<file path="src/rtl/controller_fifo_unstack_pkg.sv">
// Shared types and constants for the wide-in, narrow-out unstack FIFO.
// Also holds the clamp that turns load_len into an effective word count.
package controller_pkg;

  localparam int CTRL_DBITS  = 64;
  localparam int CTRL_WR_PKT = 8;
  localparam int CTRL_CNT_W  = $clog2(CTRL_WR_PKT) + 1;

  typedef enum logic {
    IDLE  = 1'b0,
    DRAIN = 1'b1
  } state_e;

  // Zero, or any count larger than the block, means "the whole block".
  function automatic int unsigned eff_len(input int unsigned len, input int unsigned pkt);
    return ((len == 0) || (len > pkt)) ? pkt : len;
  endfunction

endpackage

</file>
<file path="src/rtl/controller_fifo_unstack_if.sv">
// Load-side and stream-side signals of controller_fifo_unstack.
// Stream handshake: a word moves on every rising clk edge where dout_valid && dout_ready;
// dout_valid never depends on dout_ready, and dout/dout_last hold stable while not accepted.
interface controller_fifo_unstack_if
  import controller_pkg::*;
#(
  parameter int dbits  = CTRL_DBITS,
  parameter int wr_pkt = CTRL_WR_PKT,
  parameter int cbits  = $clog2(wr_pkt) + 1
);
  logic                    load;
  logic [cbits-1:0]        load_len;
  logic [dbits*wr_pkt-1:0] din;
  logic                    load_ready;
  logic [dbits-1:0]        dout;
  logic                    dout_valid;
  logic                    dout_ready;
  logic                    dout_last;
  logic                    busy;
  state_e                  dbg_state;

  modport master (
    output load, load_len, din, dout_ready,
    input  load_ready, dout, dout_valid, dout_last, busy, dbg_state
  );

  modport slave (
    input  load, load_len, din, dout_ready,
    output load_ready, dout, dout_valid, dout_last, busy, dbg_state
  );
endinterface

</file>
<file path="src/rtl/controller_fifo_unstack_buf.sv">
// One held block plus its remaining word count; the block shifts down one word per
// shift so the word to emit always sits in the low dbits, with zeros shifted in on top.
module controller_unstack_buf #(
  parameter int W  = 64,
  parameter int N  = 8,
  parameter int CW = 4
) (
  input  logic           clk,
  input  logic           reset_n,
  input  logic           load_i,
  input  logic           shift_i,
  input  logic           clear_i,
  input  logic [W*N-1:0] data_i,
  input  logic [CW-1:0]  len_i,
  output logic [W-1:0]   word_o,
  output logic [CW-1:0]  rem_o
);

  logic [W*N-1:0] data_q, data_d;
  logic [CW-1:0]  rem_q, rem_d;

  always_comb begin
    data_d = data_q;
    rem_d  = rem_q;
    if (clear_i) begin
      data_d = '0;
      rem_d  = '0;
    end else if (load_i) begin
      data_d = data_i;
      rem_d  = len_i;
    end else if (shift_i) begin
      data_d = data_q >> W;
      rem_d  = rem_q - CW'(1);
    end
  end

  always_ff @(posedge clk or negedge reset_n) begin
    if (!reset_n) begin
      data_q <= '0;
      rem_q  <= '0;
    end else begin
      data_q <= data_d;
      rem_q  <= rem_d;
    end
  end

  assign word_o = data_q[W-1:0];
  assign rem_o  = rem_q;

endmodule

</file>
<file path="src/rtl/controller_fifo_unstack.sv">
// Wide-in, narrow-out gearbox: captures a wr_pkt-word block, streams it LSW first.
// CONTROLLER_UNSTACK_DBUF_EN adds a second (shadow) block so loads overlap draining.
module controller_fifo_unstack
  import controller_pkg::*;
#(
  parameter int dbits  = CTRL_DBITS,
  parameter int wr_pkt = CTRL_WR_PKT
) (
  input logic                      clk,
  input logic                      reset_n,
  controller_fifo_unstack_if.slave bus
);

  localparam int cbits = $clog2(wr_pkt) + 1;

  state_e           state_q, state_d;
  logic [cbits-1:0] len_eff;
  logic [dbits-1:0] act_word;
  logic [cbits-1:0] act_rem;
  logic             accept, beat, last_beat;

  assign len_eff   = cbits'(eff_len(32'(bus.load_len), wr_pkt));
  assign accept    = bus.load && bus.load_ready;
  assign beat      = (state_q == DRAIN) && bus.dout_ready;
  assign last_beat = beat && (act_rem == cbits'(1));

`ifdef CONTROLLER_UNSTACK_DBUF_EN
  // Ping-pong pair: sel_q names the draining block, the other one is the shadow.
  logic             sel_q, sel_d, sh_full;
  logic [1:0]       ld, sh, clr;
  logic [dbits-1:0] word [2];
  logic [cbits-1:0] rem  [2];

  for (genvar g = 0; g < 2; g++) begin : g_buf
    controller_unstack_buf #(.W(dbits), .N(wr_pkt), .CW(cbits)) u_buf (
      .clk(clk), .reset_n(reset_n), .load_i(ld[g]), .shift_i(sh[g]), .clear_i(clr[g]),
      .data_i(bus.din), .len_i(len_eff), .word_o(word[g]), .rem_o(rem[g])
    );
  end

  assign act_word       = word[sel_q];
  assign act_rem        = rem[sel_q];
  assign sh_full        = (rem[~sel_q] != '0);
  assign bus.load_ready = !sh_full;
  assign bus.busy       = (state_q == DRAIN) || sh_full;

  always_comb begin
    state_d = state_q;
    sel_d   = sel_q;
    ld      = '0;
    sh      = '0;
    clr     = '0;
    case (state_q)
      IDLE: if (accept) begin
        ld[sel_q] = 1'b1;
        state_d   = DRAIN;
      end
      DRAIN: begin
        if (accept) ld[~sel_q] = 1'b1;
        // A block loaded on the last beat lands in the shadow and is swapped in at once.
        if (last_beat) begin
          clr[sel_q] = 1'b1;
          if (sh_full || accept) sel_d = ~sel_q;
          else state_d = IDLE;
        end else if (beat) begin
          sh[sel_q] = 1'b1;
        end
      end
      default: state_d = IDLE;
    endcase
  end

  always_ff @(posedge clk or negedge reset_n) begin
    if (!reset_n) sel_q <= 1'b0;
    else          sel_q <= sel_d;
  end
`else
  logic ld, sh, clr;

  controller_unstack_buf #(.W(dbits), .N(wr_pkt), .CW(cbits)) u_buf (
    .clk(clk), .reset_n(reset_n), .load_i(ld), .shift_i(sh), .clear_i(clr),
    .data_i(bus.din), .len_i(len_eff), .word_o(act_word), .rem_o(act_rem)
  );

  assign bus.load_ready = (state_q == IDLE);
  assign bus.busy       = (state_q == DRAIN);

  always_comb begin
    state_d = state_q;
    ld      = 1'b0;
    sh      = 1'b0;
    clr     = 1'b0;
    case (state_q)
      IDLE: if (accept) begin
        ld      = 1'b1;
        state_d = DRAIN;
      end
      DRAIN: if (last_beat) begin
        clr     = 1'b1;
        state_d = IDLE;
      end else if (beat) begin
        sh = 1'b1;
      end
      default: state_d = IDLE;
    endcase
  end
`endif

  always_ff @(posedge clk or negedge reset_n) begin
    if (!reset_n) state_q <= IDLE;
    else          state_q <= state_d;
  end

  assign bus.dout_valid = (state_q == DRAIN);
  assign bus.dout       = bus.dout_valid ? act_word : '0;
  assign bus.dout_last  = bus.dout_valid && (act_rem == cbits'(1));
  assign bus.dbg_state  = state_q;

endmodule

</file>
<file path="src/flat_wrapper.sv">
// flat-port wrapper written by rule: the top's interface ports become plain ports
module controller_fifo_unstack_flat import controller_pkg::*;
#(
  parameter int dbits  = CTRL_DBITS,
  parameter int wr_pkt = CTRL_WR_PKT
)
  (clk, reset_n, bus_load, bus_load_len, bus_din, bus_dout_ready, bus_load_ready, bus_dout, bus_dout_valid, bus_dout_last, bus_busy, bus_dbg_state);
  controller_fifo_unstack_if #(.dbits(dbits), .wr_pkt(wr_pkt)) bus_i ();
  input logic clk;
  input logic reset_n;
  input wire logic [$bits(bus_i.load)-1:0] bus_load;
  input wire logic [$bits(bus_i.load_len)-1:0] bus_load_len;
  input wire logic [$bits(bus_i.din)-1:0] bus_din;
  input wire logic [$bits(bus_i.dout_ready)-1:0] bus_dout_ready;
  output wire logic [$bits(bus_i.load_ready)-1:0] bus_load_ready;
  output wire logic [$bits(bus_i.dout)-1:0] bus_dout;
  output wire logic [$bits(bus_i.dout_valid)-1:0] bus_dout_valid;
  output wire logic [$bits(bus_i.dout_last)-1:0] bus_dout_last;
  output wire logic [$bits(bus_i.busy)-1:0] bus_busy;
  output wire logic [$bits(bus_i.dbg_state)-1:0] bus_dbg_state;
  assign bus_i.load = bus_load;
  assign bus_i.load_len = bus_load_len;
  assign bus_i.din = bus_din;
  assign bus_i.dout_ready = bus_dout_ready;
  assign bus_load_ready = bus_i.load_ready;
  assign bus_dout = bus_i.dout;
  assign bus_dout_valid = bus_i.dout_valid;
  assign bus_dout_last = bus_i.dout_last;
  assign bus_busy = bus_i.busy;
  assign bus_dbg_state = bus_i.dbg_state;
  controller_fifo_unstack #(.dbits(dbits), .wr_pkt(wr_pkt)) u_core (.clk(clk), .reset_n(reset_n), .bus(bus_i));
endmodule
</file>
<file path="config.mk">
export PLATFORM = ihp-sg13g2
export DESIGN_NAME = controller_fifo_unstack_flat
export DESIGN_NICKNAME = d
export VERILOG_FILES = /design/src/rtl/controller_fifo_unstack_pkg.sv /design/src/rtl/controller_fifo_unstack_if.sv /design/src/rtl/controller_fifo_unstack_buf.sv /design/src/rtl/controller_fifo_unstack.sv /design/src/flat_wrapper.sv
export SDC_FILE = /design/constraint.sdc
export NUM_CORES = 1
export LEC_CHECK = 0
export ABC_CLOCK_PERIOD_IN_PS = 1700
export BUFFER_PORTS_ARGS = -buffer_cell sg13g2_buf_2
export CORE_MARGIN = 18
export CORE_UTILIZATION = 60
export CTS_BUF_LIST = sg13g2_buf_2 sg13g2_buf_4 sg13g2_buf_8
export DETAILED_ROUTE_END_ITERATION = 10
export PLACE_DENSITY = 0.9
export SYNTH_ARGS = -nofsm -noshare
export SYNTH_HDL_FRONTEND = slang
export SYNTH_SLANG_ARGS = --single-unit
</file>
<file path="constraint.sdc">
create_clock -name clk -period 1.7 [get_ports clk]
set_input_delay 0.085 -clock clk [delete_from_list [all_inputs] [get_ports clk]]
set_output_delay 0.085 -clock clk [all_outputs]
set_load 0.01 [all_outputs]
</file>
==> results of run 1 <==
==> registers in the layout (all words and copies together) (netlist names) <==
name	cells
u_core.u_buf.rem_o	4
u_core.u_buf.data_q	512
u_core.bus.busy	1
==> what timing repair did <==
item	in CTS	in global routing
pin swaps	0	0
setup endpoints to repair	6	26
hold endpoints to repair	340	17
gates resized for setup	2	11
hold buffers	343	17
cloned	0	0
==> cell type report <==
cell class                      instances  share of cell area
Inverter                              370              0.0322
Timing Repair Buffer                 1452               0.245
Clock buffer                           97              0.0364
Clock inverter                          2            0.000202
Multi-Input combinational cell       1628               0.284
Sequential cell                       517               0.403
==> final timing paths <==
check / from / end / slack, ns / depth (start not counted)
setup / recovery: u_core.bus.busy / u_core.u_buf.rem_o[1] / 0.06 / 8
hold / removal: bus_din[209] / u_core.u_buf.data_q[209] / 0.03 / 4
setup reg to reg: u_core.bus.busy / u_core.u_buf.rem_o[1] / 0.06 / 8
hold reg to reg: u_core.u_buf.data_q[413] / u_core.u_buf.data_q[413] / 0.28 / 2
max in group asynchronous: reset_n / u_core.bus.busy / 0.80 / 6
min in group asynchronous: reset_n / u_core.u_buf.data_q[227] / 0.20 / 2
==> per-stage QoR <==
step | setup slack (ns) | TNS (ns) | instances
floorplan | 0.624 | 0 | 2751
global placement | 0.302 | 0 | 3602
detailed placement | -0.00531 | -0.00531 | 3607
CTS | 0.0139 | 0 | 4049
global route | -0.0363 | -0.0363 | 4066
finish | 0.0566 | 0 | 4066
==> per-layer routing <==
| layer | part of all wire | vias to the layer above | track usage |
|---|---|---|---|
| Metal2 | 0.48 | 13124 | 0.455 |
| Metal5 | 0.00094 | - | 0 |
| Metal1 | - | 12325 | - |
| Metal4 | 0.14 | 24 | 0.0448 |
| Metal3 | 0.38 | 2213 | 0.235 |
==> power groups by stage <==
| stage | Sequential [mW] | Clock (mW) | Combinational, mW |
|---|---|---|---|
| floorplan | 24.9 | 0 | 11.4 |
| global placement | 25.4 | 0 | 12.7 |
| detailed placement | 25.5 | 0 | 13.2 |
| CTS | 25.4 | 7.28 | 13.9 |
| global route | 26.0 | 8.00 | 16.3 |
| finish | 25.7 | 7.62 | 15.1 |
==> logic make-up after synthesis <==
family / Yosys count
buf+inv: 606
xor+xnor: 3
mux: 369
flops: 517
compound gates: 598
simple gates: 658
==> critical path, cell delays in order, from the launching register on <==
cell and delay [ns]:
sg13g2_dfrbpq_2 0.25, sg13g2_nor2b_2 0.10, sg13g2_buf_4 0.16, sg13g2_buf_4 0.15
sg13g2_buf_4 0.14, sg13g2_buf_2 0.13, sg13g2_nand3b_1 0.14, sg13g2_o21ai_1 0.06
sg13g2_dlygate4sd3_1 0.38
==> cell usage in the layout, fill, tap and decap left out, drive strengths merged, types with 3 or more instances in the layout <==
cell type    instances
buf               1189
dfrbpq             517
o21ai              455
inv                372
mux2               369
nand3              369
dlygate4sd3        360
nand2              209
a22oi               79
nor2                65
a21oi               64
xnor2                3
nand3b               3
nand2b               3
==> impl_metrics.xml, run 1 <==
<?xml version="1.0" encoding="UTF-8"?>
<metrics>
  <group name="timing">
    <metric name="maxClockFrequency" unit="MHz">609</metric>
    <metric name="max_fanout_violation_count" unit="">1</metric>
    <metric name="fin_worst_skew" unit="ns">0.0156</metric>
    <metric name="setup-violations-final" unit="">0</metric>
    <metric name="timing.max_slew.rel_slack" unit="">0.876</metric>
    <metric name="post-route-period-util" unit="">0.967</metric>
    <metric name="maxSlewViolCount" unit="">0</metric>
    <metric name="hold-worst-slack" unit="ns">0.0308</metric>
    <metric name="final-hold-violation-count" unit="">0</metric>
    <metric name="worst_pin_slew" unit="ns">0.310</metric>
    <metric name="layout_min_cycle_time" unit="ns">1.64</metric>
  </group>
  <group name="outcome">
    <metric name="failed_checks" unit="">fanout limit</metric>
    <metric name="run_status" unit="">complete, but fails checks</metric>
  </group>
  <group name="synth">
    <metric name="synth.top_cells.by_count" unit="">sg13g2_dfrbpq_1, sg13g2_o21ai_1, sg13g2_inv_1, sg13g2_mux2_1, sg13g2_nand3_1</metric>
    <metric name="synth_top_area_share" unit="">0.504</metric>
    <metric name="post_synth_num_cell_types" unit="">28</metric>
    <metric name="ys_top_cells_by_area" unit="">sg13g2_dfrbpq_1, sg13g2_mux2_1, sg13g2_o21ai_1, sg13g2_nand3_1, sg13g2_buf_8</metric>
    <metric name="simple_gate_fraction_of_synth_area" unit="">0.110</metric>
    <metric name="yosys.area_share.xor_xnor" unit="">0.000867</metric>
    <metric name="synth_mux_area_frac" unit="">0.133</metric>
    <metric name="synth-seq-cells" unit="">517</metric>
    <metric name="syn_inst" unit="">2751</metric>
    <metric name="synth_top_cell_by_area" unit="">sg13g2_dfrbpq_1</metric>
    <metric name="synth-seq-area-share" unit="">0.504</metric>
    <metric name="netlist_area" unit="mm^2">0.0502</metric>
    <metric name="ys_warn_count" unit="">1</metric>
    <metric name="syn_nets" unit="">3271</metric>
    <metric name="yosysMostFrequentCell" unit="">sg13g2_dfrbpq_1</metric>
    <metric name="avgSynthCellArea" unit="um^2">18.3</metric>
    <metric name="synthFlopType" unit="">sg13g2_dfrbpq_1</metric>
    <metric name="synth_compound_gate_area_share" unit="">0.111</metric>
    <metric name="synth_comb_area_leader" unit="">buffers and inverters</metric>
  </group>
  <group name="critical_path">
    <metric name="crit_fanout" unit="">8</metric>
    <metric name="crit_path_start_kind" unit="">flop</metric>
    <metric name="crit_type" unit="">reg -&gt; reg</metric>
    <metric name="setup.worst_path.end_class" unit="">flop</metric>
    <metric name="worstPathRequired" unit="ns">1.94</metric>
    <metric name="data_arrival_time_at_the_worst_slack_endpoint" unit="ns">1.88</metric>
  </group>
  <group name="power_and_ir_drop">
    <metric name="power.clock.fraction" unit="">0.157</metric>
    <metric name="post-layout-total-power" unit="mW">48.4</metric>
    <metric name="ir_drop" unit="uV">12000</metric>
    <metric name="static-leakage-power" unit="nW">1870</metric>
    <metric name="net_sw_power" unit="mW">13.6</metric>
    <metric name="power-per-cell-area" unit="mW/mm^2">770</metric>
    <metric name="intPower" unit="mW">34.8</metric>
    <metric name="sw_frac_of_total" unit="">0.281</metric>
    <metric name="p_comb_frac" unit="">0.311</metric>
    <metric name="share_seq_of_total_power" unit="">0.531</metric>
  </group>
  <group name="drt">
    <metric name="metal4RoutedLength" unit="um">21300</metric>
    <metric name="detailroute.wirelength.metal3" unit="um">56800</metric>
    <metric name="drt_wl_total" unit="um">150000</metric>
    <metric name="metal2Wirelength" unit="um">71800</metric>
    <metric name="detail_route.first_pass.iterations" unit="">6</metric>
    <metric name="detail_route.vias_per_cell" unit="">6.81</metric>
    <metric name="dr_total_vias" unit="">27686</metric>
    <metric name="drt_iter0_markers" unit="">3017</metric>
    <metric name="post_dr_wirelength_cell" unit="um">36.9</metric>
    <metric name="remaining_drc_errors" unit="">0</metric>
    <metric name="postRouteAntennaNets" unit="">0</metric>
  </group>
  <group name="final_layout">
    <metric name="area_delta_synth_final" unit="%">25.2</metric>
    <metric name="sequential_cell_area" unit="mm^2">0.0253</metric>
    <metric name="finish.instance_area" unit="mm^2">0.0629</metric>
    <metric name="postLayoutCoreUtil" unit="">0.758</metric>
    <metric name="post_route_cells_drive_above_1_share" unit="">0.193</metric>
    <metric name="antenna_fix_cells" unit="">0</metric>
    <metric name="fin_nets" unit="">4571</metric>
    <metric name="layout.filler_cells" unit="">2906</metric>
    <metric name="multi_input_area" unit="mm^2">0.0178</metric>
  </group>
  <group name="global_route">
    <metric name="grt_max_degree" unit="">17</metric>
    <metric name="antenna_found_initial" unit="">0</metric>
    <metric name="globalRoute.totalOverflow" unit="">0</metric>
    <metric name="gr-usage-all-layers" unit="">0.177</metric>
    <metric name="number_of_global_route_vias_before_repair" unit="">26275</metric>
    <metric name="grt_pass1_wl" unit="um">214000</metric>
  </group>
  <group name="die">
    <metric name="die_h" unit="um">325</metric>
    <metric name="placementRows" unit="">76</metric>
    <metric name="die_area" unit="mm^2">0.106</metric>
    <metric name="io_pins" unit="">589</metric>
    <metric name="die_w" unit="um">325</metric>
    <metric name="initial_core_util" unit="">0.605</metric>
    <metric name="nWellTaps" unit="">0</metric>
    <metric name="core_region_area" unit="mm^2">0.0830</metric>
  </group>
  <group name="placed_design">
    <metric name="port-buffer-count" unit="">588</metric>
    <metric name="total_half_perimeter_wirelength_after_legalization_and_detailed_placement" unit="um">92000</metric>
    <metric name="gp_congestion" unit="">0.614</metric>
    <metric name="dpl-instance-area" unit="mm^2">0.0547</metric>
  </group>
  <group name="cts">
    <metric name="htreeDepth" unit="">4</metric>
    <metric name="clock_tree.root_cell" unit="">sg13g2_buf_8</metric>
    <metric name="clkSinkCount" unit="">517</metric>
    <metric name="ctsLongestPathBuffers" unit="">3</metric>
    <metric name="cts_setup_buffers" unit="">0</metric>
    <metric name="cts_buffers" unit="">82</metric>
    <metric name="tritoncts" unit="">done</metric>
    <metric name="clock_latency" unit="ns">0.36</metric>
    <metric name="worst_setup_hold_path_clk_slew" unit="ns">0.04</metric>
  </group>
  <group name="flow_run">
    <metric name="drv.max_cap_violation_count" unit="">0</metric>
  </group>
  <group name="hold_path">
    <metric name="hold_path.class" unit="">in -&gt; reg</metric>
  </group>
</metrics>
Note: power is estimated with default switching activity, not from simulation.
==> inputs of run 2 (changes only) <==
Settings changed: HOLD_SLACK_MARGIN from default to 0.06, SKIP_CTS_REPAIR_TIMING from default to 1, SLEW_MARGIN from default to 15.
==> run 2 against run 1 <==
  * The flow finishes with violations (fanout limit, setup timing)
  * Utilization rose by 2.8 points
  * Combinational power increased by 4%
  * Register-to-register slack lost 0.12 ns
  * Critical path depth rose by 1
  * Via count up 7.2%
  * Flip-flop and latch count is the same
  * Worst hold slack better by 0.025 ns
  * Global-route usage shrank 4.4 points
  * Power increased by 1.6%
  * Non-clock buffer count up 144
  * Worst setup slack lost 0.12 ns
  * Final area rose by 3.7%
  * Critical path type unchanged
  * Largest cell class unchanged
  * Largest power group unchanged
==> impl_metrics.xml, run 2 (same netlist as run 1, synthesis figures left out) <==
<?xml version="1.0" encoding="UTF-8"?>
<metrics>
  <group name="cts">
    <metric name="clock_latency" unit="ns">0.36</metric>
    <metric name="ctsLongestPathBuffers" unit="">3</metric>
    <metric name="tritoncts" unit="">done</metric>
    <metric name="clkSinkCount" unit="">517</metric>
    <metric name="htreeDepth" unit="">4</metric>
    <metric name="worst_setup_hold_path_clk_slew" unit="ns">0.04</metric>
    <metric name="clock_tree.root_cell" unit="">sg13g2_buf_8</metric>
    <metric name="cts_buffers" unit="">82</metric>
  </group>
  <group name="critical_path">
    <metric name="critPathMaxStageDelay" unit="ns">0.26</metric>
    <metric name="data_arrival_time_at_the_worst_slack_endpoint" unit="ns">1.95</metric>
    <metric name="crit_type" unit="">reg -&gt; reg</metric>
    <metric name="timing.critical_path.slowest_stage_cell" unit="">sg13g2_dfrbpq_2</metric>
    <metric name="crit_path_start_kind" unit="">flop</metric>
    <metric name="worst-r2r-setup-slack" unit="ns">-0.07</metric>
    <metric name="setup.worst_path.end_class" unit="">flop</metric>
    <metric name="worstPathRequired" unit="ns">1.88</metric>
    <metric name="critical-path-top-cell-by-count" unit="">sg13g2_buf_1</metric>
    <metric name="timing.critical_path.cells" unit="">nand2b_2, nand2_2, buf_8, buf_8, buf_1, buf_1, buf_1, nand3_1, o21ai_1</metric>
    <metric name="crit_fanout" unit="">8</metric>
  </group>
  <group name="die">
    <metric name="nWellTaps" unit="">0</metric>
    <metric name="die_w" unit="um">325</metric>
    <metric name="die_h" unit="um">325</metric>
    <metric name="io_pins" unit="">589</metric>
    <metric name="placementRows" unit="">76</metric>
    <metric name="core_region_area" unit="mm^2">0.0830</metric>
    <metric name="initial_core_util" unit="">0.605</metric>
    <metric name="die_area" unit="mm^2">0.106</metric>
  </group>
  <group name="power_and_ir_drop">
    <metric name="p_comb_frac" unit="">0.319</metric>
    <metric name="post-layout-total-power" unit="mW">49.2</metric>
    <metric name="ir_drop" unit="uV">14300</metric>
    <metric name="intPower" unit="mW">34.9</metric>
    <metric name="share_seq_of_total_power" unit="">0.525</metric>
    <metric name="net_sw_power" unit="mW">14.3</metric>
    <metric name="static-leakage-power" unit="nW">1790</metric>
    <metric name="power-per-cell-area" unit="mW/mm^2">755</metric>
    <metric name="sw_frac_of_total" unit="">0.290</metric>
    <metric name="power.clock.fraction" unit="">0.156</metric>
  </group>
  <group name="final_layout">
    <metric name="max_reg_flops" unit="">512</metric>
    <metric name="area_delta_synth_final" unit="%">29.8</metric>
    <metric name="most-common-layout-cells" unit="">sg13g2_buf_2, sg13g2_dfrbpq_1, sg13g2_dlygate4sd3_1</metric>
    <metric name="post_route_cells_drive_above_1_share" unit="">0.185</metric>
    <metric name="largest_register" unit="">u_core.u_buf.data_q</metric>
    <metric name="layout_commonest_cell" unit="">sg13g2_buf_2</metric>
    <metric name="antenna_fix_cells" unit="">0</metric>
    <metric name="finish.instance_area" unit="mm^2">0.0652</metric>
    <metric name="layout.filler_cells" unit="">2689</metric>
    <metric name="fin_nets" unit="">4715</metric>
  </group>
  <group name="placed_design">
    <metric name="dpl-instance-area" unit="mm^2">0.0547</metric>
    <metric name="port-buffer-count" unit="">588</metric>
    <metric name="total_half_perimeter_wirelength_after_legalization_and_detailed_placement" unit="um">92000</metric>
    <metric name="gp_congestion" unit="">0.614</metric>
  </group>
  <group name="drt">
    <metric name="postRouteAntennaNets" unit="">0</metric>
    <metric name="post_dr_wirelength_cell" unit="um">39.1</metric>
    <metric name="remaining_drc_errors" unit="">0</metric>
    <metric name="detail_route.first_pass.iterations" unit="">5</metric>
    <metric name="dr_total_vias" unit="">29677</metric>
    <metric name="drt_wl_total" unit="um">165000</metric>
    <metric name="drt_iter0_markers" unit="">3773</metric>
    <metric name="detail_route.vias_per_cell" unit="">7.05</metric>
  </group>
  <group name="timing">
    <metric name="maxSlewViolCount" unit="">0</metric>
    <metric name="timing.max_slew.rel_slack" unit="">0.885</metric>
    <metric name="fin_worst_skew" unit="ns">0.0166</metric>
    <metric name="setup-violations-final" unit="">1</metric>
    <metric name="maxClockFrequency" unit="MHz">566</metric>
    <metric name="worst_pin_slew" unit="ns">0.289</metric>
    <metric name="final-hold-violation-count" unit="">0</metric>
    <metric name="layout_min_cycle_time" unit="ns">1.77</metric>
    <metric name="post-route-period-util" unit="">1.04</metric>
    <metric name="max_fanout_violation_count" unit="">1</metric>
    <metric name="final.setup.worst_slack" unit="ns">-0.0671</metric>
  </group>
  <group name="global_route">
    <metric name="number_of_global_route_vias_before_repair" unit="">22752</metric>
    <metric name="grt_max_degree" unit="">17</metric>
    <metric name="antenna_found_initial" unit="">0</metric>
    <metric name="globalRoute.totalOverflow" unit="">0</metric>
    <metric name="gr-usage-all-layers" unit="">0.133</metric>
    <metric name="grt_pass1_wl" unit="um">165000</metric>
  </group>
  <group name="outcome">
    <metric name="failed_checks" unit="">fanout limit, setup timing</metric>
    <metric name="run_status" unit="">complete, but fails checks</metric>
  </group>
  <group name="flow_run">
    <metric name="drv.max_cap_violation_count" unit="">0</metric>
  </group>
  <group name="hold_path">
    <metric name="hold_path.class" unit="">in -&gt; reg</metric>
  </group>
</metrics>
## run 2: cell count changes in the layout (fill, tap and decap cells not counted)
cell and delta:
sg13g2_buf_1 +7, sg13g2_buf_4 -2, sg13g2_buf_2 -5, sg13g2_dlygate4sd3_1 +144
## run 2: routing by layer
| metal | global-route usage | wire, um |
|---|---|---|
| Metal2 | 0.325 | 75700 |
| Metal3 | 0.212 | 59600 |
| Metal4 | 0.00593 | 29100 |
| Metal5 | 0 | 360 |
## run 2: layout make-up
cell class / instances / area, um^2 / share of cell area
Clock buffer: 97 / 2290 / 0.0351
Clock inverter: 2 / 12.7 / 0.000195
Inverter: 370 / 2030 / 0.0311
Multi-Input combinational cell: 1628 / 17800 / 0.273
Sequential cell: 517 / 25300 / 0.388
Timing Repair Buffer: 1596 / 17700 / 0.272
## run 2: final timing paths
check,to,start,depth (start not counted)
worst max register to register,u_core.u_buf.data_q[5],u_core.bus.busy,9
worst max-delay path,u_core.u_buf.data_q[5],u_core.bus.busy,9
worst min register to register,u_core.u_buf.data_q[413],u_core.u_buf.data_q[413],2
max in group asynchronous,u_core.u_buf.data_q[264],reset_n,4
worst min-delay path,u_core.u_buf.data_q[225],bus_din[225],4
min in group asynchronous,u_core.u_buf.data_q[227],reset_n,2
## run 2: critical path, delay by kind of cell (launching register included)
kind                   cells  cell delay [ns]
AND/OR/NAND/NOR            3             0.44
AO/OA/AOI/OAI              1             0.12
flip-flops                 1             0.26
buffers and inverters      5             0.78
## run 2: per-stage QoR
step                      std cells  hold slack [ns]  setup slack (ns)  utilization  setup TNS (ns)
after floorplan                2751            0.182             0.624            -               0
after global placement         3602            0.254             0.302        0.658               0
after detailed placement       3607            0.258          -0.00531        0.659        -0.00531
after CTS                      3706           -0.140           -0.0196        0.686          -0.107
after global routing           4210           0.0486            -0.136        0.786          -0.740
final                          4210           0.0562           -0.0671        0.786         -0.0671
## run 2: power by group through the flow
stage          Sequential, mW  Combinational [mW]  Clock (mW)
2_1_floorplan            24.9                11.4           0
5_1_grt                  26.1                16.8        8.06
3_3_place_gp             25.4                12.7           0
4_1_cts                  25.4                13.3        7.28
6_report                 25.8                15.7        7.70
3_5_place_dp             25.5                13.2           0
==> inputs of run 3 (changes only) <==
Settings changed: BUFFER_PORTS_ARGS -buffer_cell sg13g2_buf_2 to default, DONT_BUFFER_PORTS from default to 1, PLACE_DENSITY 0.9 to default, PLACE_DENSITY_LB_ADDON from default to 0.15.
==> run 3 against run 2 <==
  * The flow finishes with violations (hold timing, fanout limit)
  * Clock skew shrank 0.0040 ns
  * Global-route usage decreased by 0.81 points
  * Sequential share of layout area rose by 3.8 points
  * Worst setup slack better by 0.19 ns
  * Count of clock-buffer cells in the layout grew 1
  * Worst hold slack worse by 0.14 ns
  * Combinational power shrank 15%
  * Sequential power barely moved
  * Critical path type unchanged
  * Largest power group unchanged
==> impl_metrics.xml, run 3 (same netlist as run 1, synthesis figures left out) <==
<?xml version="1.0" encoding="UTF-8"?>
<metrics>
  <group name="final_layout">
    <metric name="most-common-layout-cells" unit="">sg13g2_dlygate4sd3_1, sg13g2_dfrbpq_1, sg13g2_o21ai_1</metric>
    <metric name="post_route_cells_drive_above_1_share" unit="">0.0489</metric>
    <metric name="area_delta_synth_final" unit="%">18.1</metric>
    <metric name="layout_commonest_cell" unit="">sg13g2_dlygate4sd3_1</metric>
    <metric name="largest_register" unit="">u_core.u_buf.data_q</metric>
    <metric name="fin_nets" unit="">4046</metric>
    <metric name="max_reg_flops" unit="">512</metric>
    <metric name="antenna_fix_cells" unit="">0</metric>
  </group>
  <group name="outcome">
    <metric name="failed_checks" unit="">hold timing, fanout limit</metric>
    <metric name="run_status" unit="">complete, but fails checks</metric>
  </group>
  <group name="die">
    <metric name="die_area" unit="mm^2">0.106</metric>
    <metric name="nWellTaps" unit="">0</metric>
    <metric name="die_w" unit="um">325</metric>
    <metric name="placementRows" unit="">76</metric>
    <metric name="die_h" unit="um">325</metric>
    <metric name="initial_core_util" unit="">0.605</metric>
    <metric name="core_region_area" unit="mm^2">0.0830</metric>
    <metric name="io_pins" unit="">589</metric>
  </group>
  <group name="drt">
    <metric name="remaining_drc_errors" unit="">0</metric>
    <metric name="dr_total_vias" unit="">23315</metric>
    <metric name="drt_wl_total" unit="um">120000</metric>
    <metric name="detail_route.first_pass.iterations" unit="">5</metric>
    <metric name="drt_iter0_markers" unit="">1916</metric>
    <metric name="detail_route.vias_per_cell" unit="">6.59</metric>
    <metric name="metal2Wirelength" unit="um">60000</metric>
    <metric name="metal4RoutedLength" unit="um">7460</metric>
    <metric name="detailroute.wirelength.metal3" unit="um">52900</metric>
    <metric name="post_dr_wirelength_cell" unit="um">34.0</metric>
    <metric name="postRouteAntennaNets" unit="">0</metric>
    <metric name="top_layer_used" unit="">Metal5</metric>
  </group>
  <group name="timing">
    <metric name="worst_pin_slew" unit="ns">1.67</metric>
    <metric name="post-route-period-util" unit="">0.927</metric>
    <metric name="final-hold-violation-count" unit="">8</metric>
    <metric name="layout_min_cycle_time" unit="ns">1.58</metric>
    <metric name="fin_worst_skew" unit="ns">0.0126</metric>
    <metric name="hold-worst-slack" unit="ns">-0.0852</metric>
    <metric name="max_fanout_violation_count" unit="">1</metric>
    <metric name="timing.max_slew.rel_slack" unit="">0.332</metric>
    <metric name="maxSlewViolCount" unit="">0</metric>
    <metric name="maxClockFrequency" unit="MHz">635</metric>
    <metric name="fin_tns_setup" unit="ns">0</metric>
    <metric name="setup-violations-final" unit="">0</metric>
  </group>
  <group name="flow_run">
    <metric name="drv.max_cap_violation_count" unit="">0</metric>
  </group>
  <group name="placed_design">
    <metric name="port-buffer-count" unit="">0</metric>
    <metric name="total_half_perimeter_wirelength_after_legalization_and_detailed_placement" unit="um">82500</metric>
    <metric name="gp_congestion" unit="">0.607</metric>
  </group>
  <group name="critical_path">
    <metric name="worst-r2r-setup-slack" unit="ns">0.12</metric>
    <metric name="setup.worst_path.end_class" unit="">flop</metric>
    <metric name="crit_path_start_kind" unit="">flop</metric>
    <metric name="timing.critical_path.slowest_stage_cell" unit="">sg13g2_dfrbpq_1</metric>
    <metric name="crit_type" unit="">reg -&gt; reg</metric>
    <metric name="data_arrival_time_at_the_worst_slack_endpoint" unit="ns">1.79</metric>
    <metric name="critPathMaxStageDelay" unit="ns">0.27</metric>
    <metric name="worstPathRequired" unit="ns">1.91</metric>
    <metric name="crit_fanout" unit="">7</metric>
    <metric name="timing.critical_path.cells" unit="">nand2b_2, nand2_2, buf_8, buf_4, buf_2, buf_1, nand3_1, o21ai_1</metric>
  </group>
  <group name="global_route">
    <metric name="number_of_global_route_vias_before_repair" unit="">20482</metric>
    <metric name="grt_max_degree" unit="">518</metric>
    <metric name="globalRoute.totalOverflow" unit="">0</metric>
    <metric name="grt_pass1_wl" unit="um">153000</metric>
    <metric name="gr-usage-all-layers" unit="">0.125</metric>
    <metric name="antenna_found_initial" unit="">0</metric>
  </group>
  <group name="power_and_ir_drop">
    <metric name="static-leakage-power" unit="nW">2000</metric>
    <metric name="post-layout-total-power" unit="mW">46.3</metric>
    <metric name="ir_drop" unit="uV">17400</metric>
    <metric name="power-per-cell-area" unit="mW/mm^2">780</metric>
  </group>
  <group name="cts">
    <metric name="clock_latency" unit="ns">0.36</metric>
    <metric name="cts_buffers" unit="">82</metric>
    <metric name="ctsLongestPathBuffers" unit="">3</metric>
    <metric name="clock_tree.root_cell" unit="">sg13g2_buf_8</metric>
    <metric name="tritoncts" unit="">done</metric>
    <metric name="htreeDepth" unit="">4</metric>
    <metric name="worst_setup_hold_path_clk_slew" unit="ns">0.04</metric>
    <metric name="clkSinkCount" unit="">517</metric>
  </group>
  <group name="hold_path">
    <metric name="hold_path.class" unit="">in -&gt; async</metric>
  </group>
</metrics>
[run 3: through the flow]
step	instance area (um^2)	util	setup WS [ns]	std cells	hold WS (ns)
final	59300	0.715	0.124	3540	-0.0852
after global routing	59300	0.715	-0.0543	3540	0.133
after CTS	50800	0.612	-0.0933	3019	-0.213
after detailed placement	48500	0.584	-0.0707	2921	0.194
after global placement	48500	0.584	0.236	2918	0.192
after floorplan	50200	-	0.624	2751	0.182
[run 3: layer usage]
layer | vias to the layer above | track usage
Metal1 | 11264 | -
Metal2 | 11079 | 0.293
Metal3 | 966 | 0.212
Metal4 | 6 | 0.00148
Metal5 | - | 0
[run 3: final cells by class]
class / count / area (um^2)
multi-input combinational: 1628 / 17800
timing repair buffer: 927 / 11800
inverter: 370 / 2030
fill: 3362 / 23700
clock buffer: 98 / 2310
sequential: 517 / 25300
[run 3: power breakdown]
group | internal (mW) | switching (mW)
clock | 4.23 | 3.25
sequential | 23.8 | 1.70
combinational | 6.36 | 7.01
total | 34.3 | 12.0
[run 3: path summary, 6_finish.rpt]
check                                               from                        to  cells after the start
worst max-delay path                     u_core.bus.busy  u_core.u_buf.data_q[365]                      8
worst min-delay path                             reset_n  u_core.u_buf.data_q[452]                      0
worst max register to register           u_core.bus.busy  u_core.u_buf.data_q[365]                      8
worst min register to register  u_core.u_buf.data_q[419]  u_core.u_buf.data_q[419]                      2
max in group asynchronous                        reset_n  u_core.u_buf.data_q[350]                      0
min in group clk                          bus_dout_ready     u_core.u_buf.rem_o[0]                      4
[run 3: worst max-delay path: cells and delay by family, from the launching register on]
family / cells / cell delay [ns]
AO/OA/AOI/OAI: 1 / 0.09
flip-flops: 1 / 0.27
buffers and inverters: 4 / 0.54
AND/OR/NAND/NOR: 3 / 0.51
